File: src/rtl/lcg_stim_gen.sv
// -----------------------------------------------------------------------------
// lcg_stim_gen
//   Run-time seedable, length-limited pseudo-random word source built on a
//   32-bit LCG (state = state*32'h41C64E6D + 32'h3039, mod 2^32). Each output
//   word is OUT_W bits wide. It is assembled from NSTEP = ceil(OUT_W/32)
//   successive LCG outputs, filled from the low slice to the high slice. The
//   top partial slice takes the low bits of the state.
//
// Ports
//   clk          in   rising-edge clock
//   rst_n        in   synchronous active-low reset
//   seed_load    in   IDLE only: write seed_in into the seed register
//   seed_in      in   32-bit seed
//   start        in   IDLE/DONE only: begin a run
//   abort        in   return to IDLE from any state (highest priority)
//   num_words    in   run length, 0 = unlimited, sampled on start
//   out_data     out  generated word
//   out_valid    out  out_data is valid
//   out_ready    in   consumer accepts the word
//   busy         out  generator is filling or presenting a word
//   done         out  run completed (level)
//   words_sent   out  handshakes completed in the current run (saturating)
// -----------------------------------------------------------------------------
module lcg_stim_gen #(
   parameter int          OUT_W        = 132,
   parameter int          CNT_W        = 32,
   parameter logic [31:0] SEED_DEFAULT = 32'd951948522
) (
   input  logic             clk,
   input  logic             rst_n,
   input  logic             seed_load,
   input  logic [31:0]      seed_in,
   input  logic             start,
   input  logic             abort,
   input  logic [CNT_W-1:0] num_words,
   output logic [OUT_W-1:0] out_data,
   output logic             out_valid,
   input  logic             out_ready,
   output logic             busy,
   output logic             done,
   output logic [CNT_W-1:0] words_sent
);

   localparam int NSTEP = (OUT_W + 31) / 32;
   localparam int IDX_W = (NSTEP > 1) ? $clog2(NSTEP) : 1;
   localparam int PAD_W = NSTEP * 32;

   localparam logic [IDX_W-1:0] K_LAST  = IDX_W'(NSTEP - 1);
   localparam logic [31:0]      LCG_MUL = 32'h41C64E6D;
   localparam logic [31:0]      LCG_INC = 32'h0000_3039;

   typedef enum logic [1:0] {
      ST_IDLE,
      ST_FILL,
      ST_PRESENT,
      ST_DONE
   } state_t;

   state_t             state_q, state_d;
   logic [31:0]        seed_q, seed_d;
   logic [31:0]        lcg_q, lcg_d;
   logic [IDX_W-1:0]   k_q, k_d;
   logic [CNT_W-1:0]   len_q, len_d;
   logic [CNT_W-1:0]   words_q, words_d;
   logic [OUT_W-1:0]   out_data_q, out_data_d;
   logic               out_valid_q, out_valid_d;
   logic               busy_q, busy_d;
   logic               done_q, done_d;

   logic [31:0]        lcg_next;
   logic [CNT_W-1:0]   words_inc;
   logic [PAD_W-1:0]   pad_v;
   logic               run_start;

   // Truncating 32x32 multiply plus constant; wrap-around is the mod 2^32.
   assign lcg_next  = lcg_q * LCG_MUL + LCG_INC;

   // Saturating increment: only reachable in unlimited mode, where
   // generation keeps going after the counter pins at all-ones.
   assign words_inc = (words_q == '1) ? words_q : words_q + CNT_W'(1);

   assign run_start = !abort && start && (state_q == ST_IDLE || state_q == ST_DONE);

   always_comb begin
      // NOTE: every signal assigned here gets a default first, so no path
      // through the case leaves a value unassigned and no latch is inferred.
      state_d    = state_q;
      seed_d     = seed_q;
      lcg_d      = lcg_q;
      k_d        = k_q;
      len_d      = len_q;
      words_d    = words_q;
      out_data_d = out_data_q;

      // Word is built in a 32-bit aligned scratch vector so the top partial
      // slice falls out of the final truncation to OUT_W bits.
      pad_v                    = '0;
      pad_v[OUT_W-1:0]         = out_data_q;
      pad_v[{k_q, 5'd0} +: 32] = lcg_next;

      if (abort) begin
         state_d = ST_IDLE;
      end else begin
         unique case (state_q)
            ST_IDLE: begin
               if (seed_load) seed_d = seed_in;
               if (start)     state_d = ST_FILL;
            end
            ST_FILL: begin
               lcg_d      = lcg_next;
               out_data_d = pad_v[OUT_W-1:0];
               if (k_q == K_LAST) state_d = ST_PRESENT;
               else               k_d     = k_q + IDX_W'(1);
            end
            ST_PRESENT: begin
               if (out_ready) begin
                  words_d = words_inc;
                  if (len_q != '0 && words_inc == len_q) begin
                     state_d = ST_DONE;
                  end else begin
                     state_d = ST_FILL;
                     k_d     = '0;
                  end
               end
            end
            ST_DONE: begin
               if (start) state_d = ST_FILL;
            end
            default: state_d = ST_IDLE;
         endcase

         // A seed_load in the same IDLE cycle as start seeds the run directly.
         if (run_start) begin
            lcg_d   = (state_q == ST_IDLE && seed_load) ? seed_in : seed_q;
            len_d   = num_words;
            words_d = '0;
            k_d     = '0;
         end
      end

      // Status outputs are registered copies of the next state.
      out_valid_d = (state_d == ST_PRESENT);
      busy_d      = (state_d == ST_FILL) || (state_d == ST_PRESENT);
      done_d      = (state_d == ST_DONE);
   end

   // NOTE: sequential state uses non-blocking assignments only, so every flop
   // samples the pre-edge value of every other flop.
   always_ff @(posedge clk) begin
      if (!rst_n) begin
         state_q     <= ST_IDLE;
         seed_q      <= SEED_DEFAULT;
         lcg_q       <= '0;
         k_q         <= '0;
         len_q       <= '0;
         words_q     <= '0;
         out_data_q  <= '0;
         out_valid_q <= 1'b0;
         busy_q      <= 1'b0;
         done_q      <= 1'b0;
      end else begin
         state_q     <= state_d;
         seed_q      <= seed_d;
         lcg_q       <= lcg_d;
         k_q         <= k_d;
         len_q       <= len_d;
         words_q     <= words_d;
         out_data_q  <= out_data_d;
         out_valid_q <= out_valid_d;
         busy_q      <= busy_d;
         done_q      <= done_d;
      end
   end

   assign out_data   = out_data_q;
   assign out_valid  = out_valid_q;
   assign busy       = busy_q;
   assign done       = done_q;
   assign words_sent = words_q;

endmodule

File: config.mk
export PLATFORM = asap7
export DESIGN_NAME = lcg_stim_gen
export DESIGN_NICKNAME = d
export VERILOG_FILES = /design/src/rtl/lcg_stim_gen.sv
export SDC_FILE = /design/constraint.sdc
export NUM_CORES = 1
export LEC_CHECK = 0
export ABC_CLOCK_PERIOD_IN_PS = 1640
export BUFFER_PORTS_ARGS = -buffer_cell BUFx2_ASAP7_75t_R
export CAP_MARGIN = 20
export CORE_MARGIN = 2
export CORE_UTILIZATION = 36
export CORNER = TC
export DETAILED_ROUTE_END_ITERATION = 10
export GPL_ROUTABILITY_DRIVEN = 1
export MAX_ROUTING_LAYER = M5
export PLACE_DENSITY_LB_ADDON = 0.3
export SLEW_MARGIN = 20
export SYNTH_ARGS = -nofsm -noshare
export SYNTH_HDL_FRONTEND = slang
export SYNTH_SLANG_ARGS = --single-unit
File: constraint.sdc
# times in ps, capacitances in fF
create_clock -name clk -period 1640 [get_ports clk]
set_clock_uncertainty 20 [all_clocks]
set_input_delay 164 -clock clk [delete_from_list [all_inputs] [get_ports clk]]
set_output_delay 164 -clock clk [all_outputs]
set_load 2 [all_outputs]
; Word-level counts from Yosys, hierarchy flattened
; Cells that the tools add are included.
[totals]
out_inout_bits = 167
input_bits = 70
regBits = 268
wordCells = 69
[classes]
eq_ne = 12
add_sub_neg = 4
shifts = 2
n_reduce_logical = 20
muxes = 19
n_bitwise = 1
n_mul = 1
[ops]
columns = cell, count
row1 = $mux W32, 7
row2 = $bwmux W160, 1
row3 = $shift A32 B10 Y160 const A, 1
row4 = $shiftx A32 B10 Y160, 1
row5 = $add A32 B1 Y32 const B, 1
row6 = $add A32 B14 Y32 const B, 1
row7 = $eq A32 B32 Y1, 1
row8 = $eq A32 B32 Y1 const B, 1
row9 = $mul A32 B31 Y32 const B, 1
row10 = $reduce_bool A32 Y1, 1
row11 = $mux W3, 4
row12 = $mux W2, 5
row13 = $neg A8 Y10, 1
row14 = $ne A3 B3 Y1 const B, 3
row15 = $eq A2 B2 Y1 const B, 4
row16 = $pmux W2 S3, 1
row17 = $pmux W3 S2, 1
row18 = $reduce_and A2 Y1, 3
row19 = $reduce_and A3 Y1, 2
row20 = $reduce_bool A2 Y1, 3
row21 = $reduce_and A5 Y1, 1
row22 = $eq A2 B1 Y1 const B, 2
row23 = $logic_and A1 B1 Y1, 4
row24 = $add A3 B1 Y3 const B, 1
row25 = other kinds (7), 8

; Depth between registers and ports, before layout
; Gate-level depths: netlist of the first run.
[logic_depth]
depth_word = 10
mapped_depth = 29
mapped_depth_nobuf = 26

; Least setup slack after synthesis of the first run
; No wires, ideal clock.
[synth_path]
path_kind = register -> register
from = reg lcg_q[4]
to = reg lcg_q[26]
synth_period_minus_slack_ps = 982.1
setup_ps = 6.3
t_required_ps = 1613.7
setup_slack_ps = 657.9
n_path_buf = 4
arrival_time_ps = 955.8
stages_incl_launch_ff = 29
cell_sequence = DFFHQNx1 BUFx3 BUFx2 BUFx2 NOR2x1 FAx1 INVx1 FAx1 INVx1 FAx1 XNOR2x2 FAx1 INVx1 FAx1 INVx1 FAx1 XOR2x2 NAND2x1 OA21x2 MAJx2 AO21x1 NAND2x1 INVx1 OA21x2 AO21x2 AO21x1 BUFx6f AND5x1 OR3x1
[synth_via]
elab_chain_cells = 4
[synth_lines]
columns = element, line
row1 = start: declaration, 61  ; logic [31:0] lcg_q, lcg_d;
row2 = start signal: assignment, 164  ; lcg_q <= lcg_d;
row3 = $mul A32 B31 Y32, 76  ; assign lcg_next = lcg_q * LCG_MUL + LCG_INC;
row4 = $add A32 B14 Y32, 76
row5 = $mux W32, 104  ; unique case (state_q)
row6 = $mux W32, 133  ; if (run_start) begin
; No other way between the ends. The select of a mux whose other input is x is not followed.
; A chain may end at the register's enable or synchronous reset.

; Worst setup path in the final report of the first run
[layout_path]
from = reg lcg_q[3]
to = reg out_data_q[127], in the netlist out_data[127]
[layout_via]
elab_chain_cells = 4
[layout_lines]
columns = element, line
row1 = $mul A32 B31 Y32, 76
row2 = $add A32 B14 Y32, 76
row3 = $shiftx A32 B10 Y160, 99  ; pad_v[{k_q, 5'd0} +: 32] = lcg_next;
row4 = $bwmux W160, 99
row5 = end signal: assignment, 168  ; out_data_q <= out_data_d;
row6 = end: declaration, 65  ; logic [OUT_W-1:0] out_data_q, out_data_d;
; No other way between the ends.

==> flow_metrics.tcl, run 1 <==
set metrics [dict create \
    status "finished clean" \
    die_h_um 33.89 \
    timing.rr.end "out_data[127]$_SDFFE_PN0P_" \
    min_period_ps 1147 \
    die_w_um 33.89 \
    worst_pin_slew_ps 242.8 \
    rows 110 \
    drt-total-wl_um 8799 \
    syn_avg_cell_area_um2 0.1218 \
    start_util_pct 36.34 \
    port_buffers 236 \
    synth_fa_ha_area_share_pct 10.87 \
    dr_wl_m4_um 931 \
    hold_violations 0 \
    cts.sinks 268 \
    drtPass1Iterations 5 \
    cts_setup_buffers 0 \
    path_class "flip-flop to flip-flop" \
    clk_transition_reported_paths_ps 16 \
    wl_m2_um 3342 \
    grt_start_max_net_pins 102 \
    die-area_um2 1149 \
    rsz0062_at_grt "no" \
    grt_usage_pct 11.50 \
    synthArstFlopShare_pct 0 \
    grt_pass1_vias 21110 \
    multi_input_area_um2 212.3 \
    cts_buffer_depth 3 \
    postCtsHoldBufs 0 \
    reg2reg_depth 22 \
    cts_tree "done" \
    synth_xor_area_share_pct 14.82 \
    areaGrowthSynthToFinish_pct 6.681 \
    timing.hold.worst_path_depth 2 \
    avgRoutedWirePerCell_um 2.899 \
    cp-end-kind "flip-flop" \
    nFillCells 4334 \
    synth.area.top_cells "DFFHQNx1 24%, XNOR2x2 10%, FAx1 9.8%" \
    synthFlopType "DFFHQNx1" \
    ios 237 \
    num_vias 23570 \
    min_to "seed_q[20]$_SDFFE_PN1P_" \
    numCtsBuffers 18 \
    drive_above_1_share_pct 44.80 \
    synth_area_leader_cell "DFFHQNx1" \
    diodes 0 \
    syn-num-nets 2865 \
    syn_inst 2641 \
    setup_tns_ps 0 \
    slew_viol_final 0 \
    grt_use_m3_pct 18.27 \
    cts-resized-gates 0 \
    gr-usage-m4_pct 2.652 \
    root_buffer "BUFx8" \
    grt-busiest-layer "M2" \
    final_nets 2971 \
    rrSetupSlack_ps 493 \
    synth_comb_area_leader "simple AND/OR/NAND/NOR gates" \
    ys_seq_area_share_pct 24.29 \
    worstHoldStart "seed_q[20]$_SDFFE_PN1P_" \
    fmax_mhz 871.9 \
    synthTopCellsByCount "407 x INVx1, 268 x DFFHQNx1, 206 x OA211x2, 206 x XNOR2x2, 167 x NAND2x1" \
    syn-cell-area_um2 321.7 \
    seq_area_um2 78.15 \
    final.period_utilization_pct 69.93 \
    dr.first_iter.drc_count 580 \
    maxSlewHeadroom_pct 24.12 \
    viasPerCell 7.766 \
    crit_fanout 26 \
    htree_levels 1 \
    synth.most_common_cell "INVx1" \
    maxCapViolations 0 \
    arrival_ps 1208 \
    ys_seq_elements 268 \
    dp_hpwl_um 6856 \
    grt_pass1_wl_um 12870 \
    core_um2 885.3 \
    synth_cell_types 45 \
    yosysWarningCount 1 \
    r2r-start "lcg_q[3]$_SDFFE_PN0P_" \
    grt_util_m2_pct 20.55 \
    hold_class "flip-flop to flip-flop" \
    clk_latency_ps 92 \
    synth_top_area_share_pct 24.29 \
    finalSetupViolations 0 \
    synth_compound_area_share_pct 18.36 \
    worstPathRequired_ps 1702 \
    ant_nets 0 \
    gp_congestion 0.6519 \
    wl_m3_um 4307 \
    overflow 0 \
    drc_errors 0 \
    yosys.area_share.simple_pct 21.94 \
    cp-start-kind "flip-flop" \
]
-- worst max-delay path, cell delays in order (launching register included) --
cell and delay (ps):
DFFHQNx1 153, INVx2 93, FAx1 110, INVx1 54, AND3x1 46, FAx1 46, INVx1 19, FAx1 44
INVx1 21, FAx1 42, INVx1 18, FAx1 64, INVx1 26, FAx1 91, XNOR2x2 59, OR2x2 33
OA21x2 26, MAJx2 28, MAJx2 31, INVx1 13, AO21x1 18, XNOR2x2 40, OA211x2 33
-- sequential cells by signal, summed over array words and instances, names as in the netlist --
signal	cells
out_valid	1
k_q	3
done	1
state_q	2
lcg_q	32
len_q	32
words_sent	32
busy	1
seed_q	32
out_data	132
-- cell type report --
cell class | instances | area share, %
timing repair buffer | 258 | 5.599
inverter | 412 | 5.302
clock buffer | 26 | 1.886
multi-input combinational | 1789 | 61.87
sequential | 268 | 22.77
clock inverter | 6 | 0.2294
tap | 276 | 2.345
-- layout by cell type (no fill, tap or decap), types with 88 or more instances in the layout --
cell | synthesis | final
INVx1 | 407 | 407
DFFHQNx1 | 268 | 268
BUFx2 | 162 | 237
XNOR2x2 | 206 | 206
OA211x2 | 206 | 206
NAND2x1 | 167 | 167
FAx1 | 154 | 154
OR2x2 | 153 | 153
AND2x2 | 137 | 137
AO21x1 | 116 | 116
OA21x2 | 112 | 112
OR3x1 | 98 | 98
XOR2x2 | 88 | 88
-- worst max path at each step --
stage,from,endpoint,cells past startpoint
after floorplan,lcg_q[4]$_SDFFE_PN0P_,lcg_q[26]$_SDFFE_PN0P_,28
after global placement,lcg_q[3]$_SDFFE_PN0P_,out_data[127]$_SDFFE_PN0P_,22
after detailed placement,lcg_q[3]$_SDFFE_PN0P_,out_data[127]$_SDFFE_PN0P_,22
after CTS,lcg_q[3]$_SDFFE_PN0P_,out_data[127]$_SDFFE_PN0P_,22
after global routing,lcg_q[3]$_SDFFE_PN0P_,out_data[127]$_SDFFE_PN0P_,22
final,lcg_q[3]$_SDFFE_PN0P_,out_data[127]$_SDFFE_PN0P_,22
-- logic make-up (layout without fill, tap and decap cells) --
family | Yosys count | after routing
buf+inv | 584 | 702
simple gates | 776 | 776
fa+ha+maj | 181 | 181
compound gates | 535 | 535
xor+xnor | 297 | 297
flops | 268 | 268
-- metal layers --
metal	part of all wire (%)	up-vias
M1	-	8446
M2	38	13490
M3	49	1472
M4	11	161
M5	2.5	0
M6	0	0
M7	0	-
-- through the flow --
stage	utilization (%)	std cells	hold WS [ps]	area, um^2	setup slack [ps]
floorplan	-	2641	49.73	321.7	657.9
global placement	37.94	3003	51.09	335.9	537.9
detailed placement	37.94	3003	50.97	335.9	527.5
CTS	38.76	3035	51.56	343.2	520.0
global route	38.76	3035	52.64	343.2	477.4
finish	38.76	3035	51.43	343.2	493.1
Power of run 1 is not shown: default switching activity piles up to over one toggle a cycle in this logic, so the estimate is an artifact.
==> run 2, diff against run 1 <==
ABC_CLOCK_PERIOD_IN_PS = 1180   (was 1640)
clock period = 1180 ps   (was 1640 ps; I/O delays follow)
==> run 2 against run 1 <==
Compared with the run above:
- critical path depth unchanged
- global-route usage about the same
- core utilization increased by 0.18 points
- non-clock buffer count increased by 9
- critical path type unchanged
==> flow_metrics.tcl, run 2 (same netlist as run 1, synthesis figures left out) <==
set metrics [dict create \
    status "finished clean" \
    drive_above_1_share_pct 44.92 \
    final_util_pct 38.94 \
    rrSetupSlack_ps 121 \
    ant_nets 0 \
    setup_tns_ps 0 \
    routed.top_layer "M5" \
    grt_start_max_net_pins 112 \
    cts-resized-gates 0 \
    slew_viol_final 0 \
    crit_start "lcg_q[3]$_SDFFE_PN0P_" \
    port_buffers 236 \
    die_h_um 33.89 \
    start_util_pct 36.34 \
    largest_reg_flops 132 \
    placed_area_um2 336.5 \
    overflow 0 \
    worst_pin_slew_ps 239.5 \
    final_common_cell "INVx1" \
    nFillCells 4299 \
    postCtsHoldBufs 0 \
    final_nets 2979 \
    cts_tree "done" \
    numCtsBuffers 17 \
    cp-endpoint "out_data[127]$_SDFFE_PN0P_" \
    path_class "flip-flop to flip-flop" \
    wl_m3_um 4319 \
    drtPass1Iterations 4 \
    rsz0062_at_grt "no" \
    timing.hold.ws_ps 39.05 \
    arrival_ps 1116 \
    crit_fanout 20 \
    min_period_ps 1059 \
    num_vias 23410 \
    maxCapViolations 0 \
    hold_violations 0 \
    grt_pass1_wl_um 12870 \
    hold_class "input port to flip-flop" \
    clk_latency_ps 90 \
    cts_setup_buffers 0 \
    rows 110 \
    dp_hpwl_um 6782 \
    viasPerCell 7.696 \
    maxSlewHeadroom_pct 25.15 \
    final.period_utilization_pct 89.73 \
    cp-start-kind "flip-flop" \
    ios 237 \
    cts_buffer_depth 3 \
    diodes 0 \
    drc_errors 0 \
    drt-total-wl_um 8806 \
    reg2reg_depth 22 \
    grt_usage_pct 11.54 \
    fin_area_um2 344.7 \
    fmax_mhz 944.4 \
    avgRoutedWirePerCell_um 2.896 \
    cts.sinks 268 \
    gp_congestion 0.6569 \
    clk_transition_reported_paths_ps 17 \
    grt_pass1_vias 20920 \
    die-area_um2 1149 \
    htree_levels 1 \
    core_um2 885.3 \
    root_buffer "BUFx8" \
    finalSetupViolations 0 \
    areaGrowthSynthToFinish_pct 7.166 \
    timing.rr.end "out_data[127]$_SDFFE_PN0P_" \
    dr.first_iter.drc_count 645 \
    worstPathRequired_ps 1237 \
    layout_common_cells "407 x INVx1, 268 x DFFHQNx1, 237 x BUFx2" \
    wl_m2_um 3344 \
    r2r-start "lcg_q[3]$_SDFFE_PN0P_" \
    dr_wl_m4_um 931 \
    die_w_um 33.89 \
    cp-end-kind "flip-flop" \
]
run 2: per-layer routing:
layer / vias up / global-route usage (%)
M1: 8458 / -
M2: 13390 / 20.69
M3: 1401 / 18.27
M4: 153 / 2.728
M5: 0 / 1.254
M6: 0 / -
M7: - / -
run 2: how the worst min path moves through the flow:
stage	from	endpoint	slack, ps	depth (start not counted)
4_1_cts	num_words[9]	len_q[9]$_SDFFE_PN0P_	34	2
5_1_grt	num_words[13]	len_q[13]$_SDFFE_PN0P_	34	2
3_5_place_dp	seed_q[10]$_SDFFE_PN1P_	seed_q[10]$_SDFFE_PN1P_	51	2
6_report	num_words[13]	len_q[13]$_SDFFE_PN0P_	39	2
2_1_floorplan	seed_q[15]$_SDFFE_PN1P_	seed_q[15]$_SDFFE_PN1P_	50	2
3_3_place_gp	seed_q[1]$_SDFFE_PN1P_	seed_q[1]$_SDFFE_PN1P_	51	2
run 2: worst max-delay path, stage by stage, from the launching register on:
cell and delay [ps]:
DFFHQNx1 99, INVx2 73, FAx1 110, INVx1 54, AND3x1 47, FAx1 46
INVx1 19, FAx1 44, INVx1 21, FAx1 43, INVx1 18, FAx1 53
INVx1 22, FAx1 94, XNOR2x2 60, OR2x2 34, OA21x2 26, MAJx2 28
MAJx2 30, INVx1 13, AO21x1 18, XNOR2x2 39, OA211x2 33
run 2: layout make-up:
| cell class | count | area [um^2] | area share (%) |
|---|---|---|---|
| Multi-Input combinational cell | 1789 | 212.3 | 61.59 |
| Sequential cell | 268 | 78.15 | 22.67 |
| Timing Repair Buffer | 267 | 20.47 | 5.938 |
| Inverter | 412 | 18.20 | 5.278 |
| Tap cell | 276 | 8.048 | 2.335 |
| Clock buffer | 26 | 7.028 | 2.038 |
| Clock inverter | 3 | 0.5395 | 0.1565 |
run 2: stage by stage:
stage | worst slack, ps | instances
4_1_cts | 131.5 | 3039
3_5_place_dp | 141.6 | 3010
6_report | 121.2 | 3041
3_3_place_gp | 159.1 | 3010
5_1_grt | 90.82 | 3041
2_1_floorplan | 197.9 | 2641
Power of run 2 is left out for the same reason.
==> run 3, diff against run 2 <==
ABC_AREA = 1   (was unset)
==> run 3 against run 2 <==
Compared with the run above:
- register-to-register slack improved by 43 ps
- count of clock-buffer cells in the layout increased by 3
- critical path type unchanged
- first-iteration DRC count decreased by 29%
- cell count increased by 0.85%
- non-clock buffer count decreased by 9
- flip-flop and latch count unchanged
- largest cell class unchanged
- wire length decreased by 4.9%
- fmax increased by 4.2%
- area after synthesis decreased by 2.4%
- highest routed layer unchanged
- synthesized cell count decreased by 0.57%
- critical path depth increased by 1
- core utilization increased by 0.70 points
==> flow_metrics.tcl, run 3 <==
set metrics [dict create \
    ios 237 \
    grt_pass1_wl_um 12290 \
    grt_start_max_net_pins 73 \
    port_buffers 236 \
    hold_violations 0 \
    cp-start-kind "flip-flop" \
    final_common_cell "INVx1" \
    final_nets 3008 \
    critPathMaxStageDelay_ps 132 \
    ys_seq_elements 268 \
    hold_class "input port to flip-flop" \
    layout_common_cells "539 x INVx1, 342 x OA21x2, 268 x DFFHQNx1" \
    slowest_stage "DFFHQNx1" \
    fmax_mhz 984.5 \
    timing.hold.ws_ps 31.92 \
    cts_buffer_depth 3 \
    drt-total-wl_um 8374 \
    path_class "flip-flop to flip-flop" \
    cts_tree "done" \
    worst_pin_slew_ps 248.0 \
    syn-cell-area_um2 314.0 \
    rows 108 \
    die_w_um 33.54 \
    grt_pass1_vias 20160 \
    slew_viol_final 0 \
    crit_chain "NOR2x1 -> INVx1 -> XOR2x2 -> XOR2x2 -> XNOR2x2 -> FAx1 -> INVx1 -> FAx1 -> INVx1 -> XOR2x2 -> FAx1 -> INVx1 -> NAND3x1 -> AOI21x1 -> NAND2x1 -> NOR3x1 -> OAI21x1 -> NOR2x1 -> AOI21x1 -> OAI21x1 -> XOR2x2 -> NAND2x1 -> AOI21x1" \
    final.period_utilization_pct 86.08 \
    yosysWarningCount 1 \
    rsz0062_at_grt "no" \
    diodes 0 \
    cts.sinks 268 \
    arrival_ps 1059 \
    htree_levels 1 \
    fin_cells 3067 \
    synthTopCellsByCount "541 x INVx1, 342 x OA21x2, 268 x DFFHQNx1, 247 x XOR2x2, 157 x AO21x1" \
    largest_reg_flops 132 \
    dr_wl_m4_um 727 \
    drc_errors 0 \
    synth_top_area_share_pct 24.89 \
    clk_transition_reported_paths_ps 17 \
    crit_fanout 16 \
    maxSlewHeadroom_pct 22.50 \
    syn-num-nets 2850 \
    dr.first_iter.drc_count 456 \
    drive_above_1_share_pct 39.84 \
    syn_avg_cell_area_um2 0.1196 \
    synth_cell_types 42 \
    finalWorstSetupSlack_ps 164.3 \
    worstPathRequired_ps 1223 \
    crit_family "adder cells" \
    dp_hpwl_um 6828 \
    num_vias 22190 \
    cts-resized-gates 0 \
    grt_usage_pct 11.33 \
    die-area_um2 1125 \
    die_h_um 33.54 \
    maxCapViolations 0 \
    ys_seq_area_share_pct 24.89 \
    drtPass1Iterations 4 \
    synthArstFlopShare_pct 0 \
    synthFlopType "DFFHQNx1" \
    finalSetupViolations 0 \
    ant_nets 0 \
    status "finished clean" \
    wl_m2_um 3182 \
    synth.most_common_cell "INVx1" \
    syn_inst 2626 \
    start_util_pct 36.59 \
    root_buffer "BUFx8" \
    core_um2 858.2 \
    dp.cells 3031 \
    wl_m3_um 4079 \
    place_ws_ps 178.9 \
    numCtsBuffers 18 \
    areaGrowthSynthToFinish_pct 8.338 \
    synth.area.top_cells "DFFHQNx1 25%, XOR2x2 13%, OA21x2 11%" \
    overflow 0 \
    clk_latency_ps 91 \
    gp_congestion 0.6886 \
    viasPerCell 7.235 \
    crit_buf_inv 4 \
    setup_tns_ps 0 \
    postCtsHoldBufs 0 \
    avgRoutedWirePerCell_um 2.730 \
    cts_setup_buffers 0 \
    cp-end-kind "flip-flop" \
    min_period_ps 1016 \
    synth_area_leader_cell "DFFHQNx1" \
]
==> run 3: cell types whose count changed after synthesis, moves of 102 or more <==
cell / change
AOI21x1: +102
INVx1: +134
OA211x2: -186
OA21x2: +230
OR2x2: -150
XNOR2x2: -163
XOR2x2: +159
==> run 3: per-stage QoR <==
step / instance area, um^2 / utilization, %
after floorplan: 314.0 / -
after global placement: 331.1 / 38.58
after detailed placement: 331.6 / 38.64
after CTS: 339.3 / 39.54
after global routing: 340.2 / 39.64
final: 340.2 / 39.64
==> run 3: final cells by class <==
type	count	area, um^2
Clock buffer	29	6.911
Clock inverter	3	0.7436
Fill cell	4187	518.0
Inverter	549	24.26
Multi-Input combinational cell	1689	202.3
Sequential cell	268	78.15
Tap cell	271	7.902
Timing Repair Buffer	258	19.97
==> run 3: worst paths after layout <==
kind,start,end,slack [ps],depth (start not counted)
worst max-delay path,lcg_q[5]$_SDFFE_PN0P_,lcg_q[27]$_SDFFE_PN0P_,164,23
worst min-delay path,num_words[29],len_q[29]$_SDFFE_PN0P_,32,2
worst max register to register,lcg_q[5]$_SDFFE_PN0P_,lcg_q[27]$_SDFFE_PN0P_,164,23
worst min register to register,seed_q[2]$_SDFFE_PN0P_,seed_q[2]$_SDFFE_PN0P_,33,1
==> run 3: cell families after synthesis <==
kind of cell	synth area share, %
DFF	24.89
and+or+nand+nor	14.10
buffers and inverters	10.70
xor gates and xnor gates	14.87
AOI/OAI and AO/OA	25.40
adders and majority gates	10.05
==> run 3: per-layer routing <==
layer | vias up | share of wire (%) | track usage, %
M1 | 8151 | - | -
M2 | 12700 | 38 | 20.06
M3 | 1150 | 49 | 18.04
M4 | 187 | 8.7 | 1.700
M5 | 0 | 4.6 | 2.376
M6 | 0 | 0 | -
M7 | - | 0 | -
==> run 3: worst register-to-register path: stages, from the launching register on <==
cell	delay [ps]
DFFHQNx1	132
NOR2x1	55
INVx1	21
XOR2x2	34
XOR2x2	39
XNOR2x2	41
FAx1	52
INVx1	22
FAx1	45
INVx1	24
XOR2x2	42
FAx1	131
INVx1	65
NAND3x1	42
AOI21x1	26
NAND2x1	25
NOR3x1	17
OAI21x1	29
NOR2x1	18
AOI21x1	25
OAI21x1	15
XOR2x2	42
NAND2x1	13
AOI21x1	16
Power of run 3 is left out for the same reason.
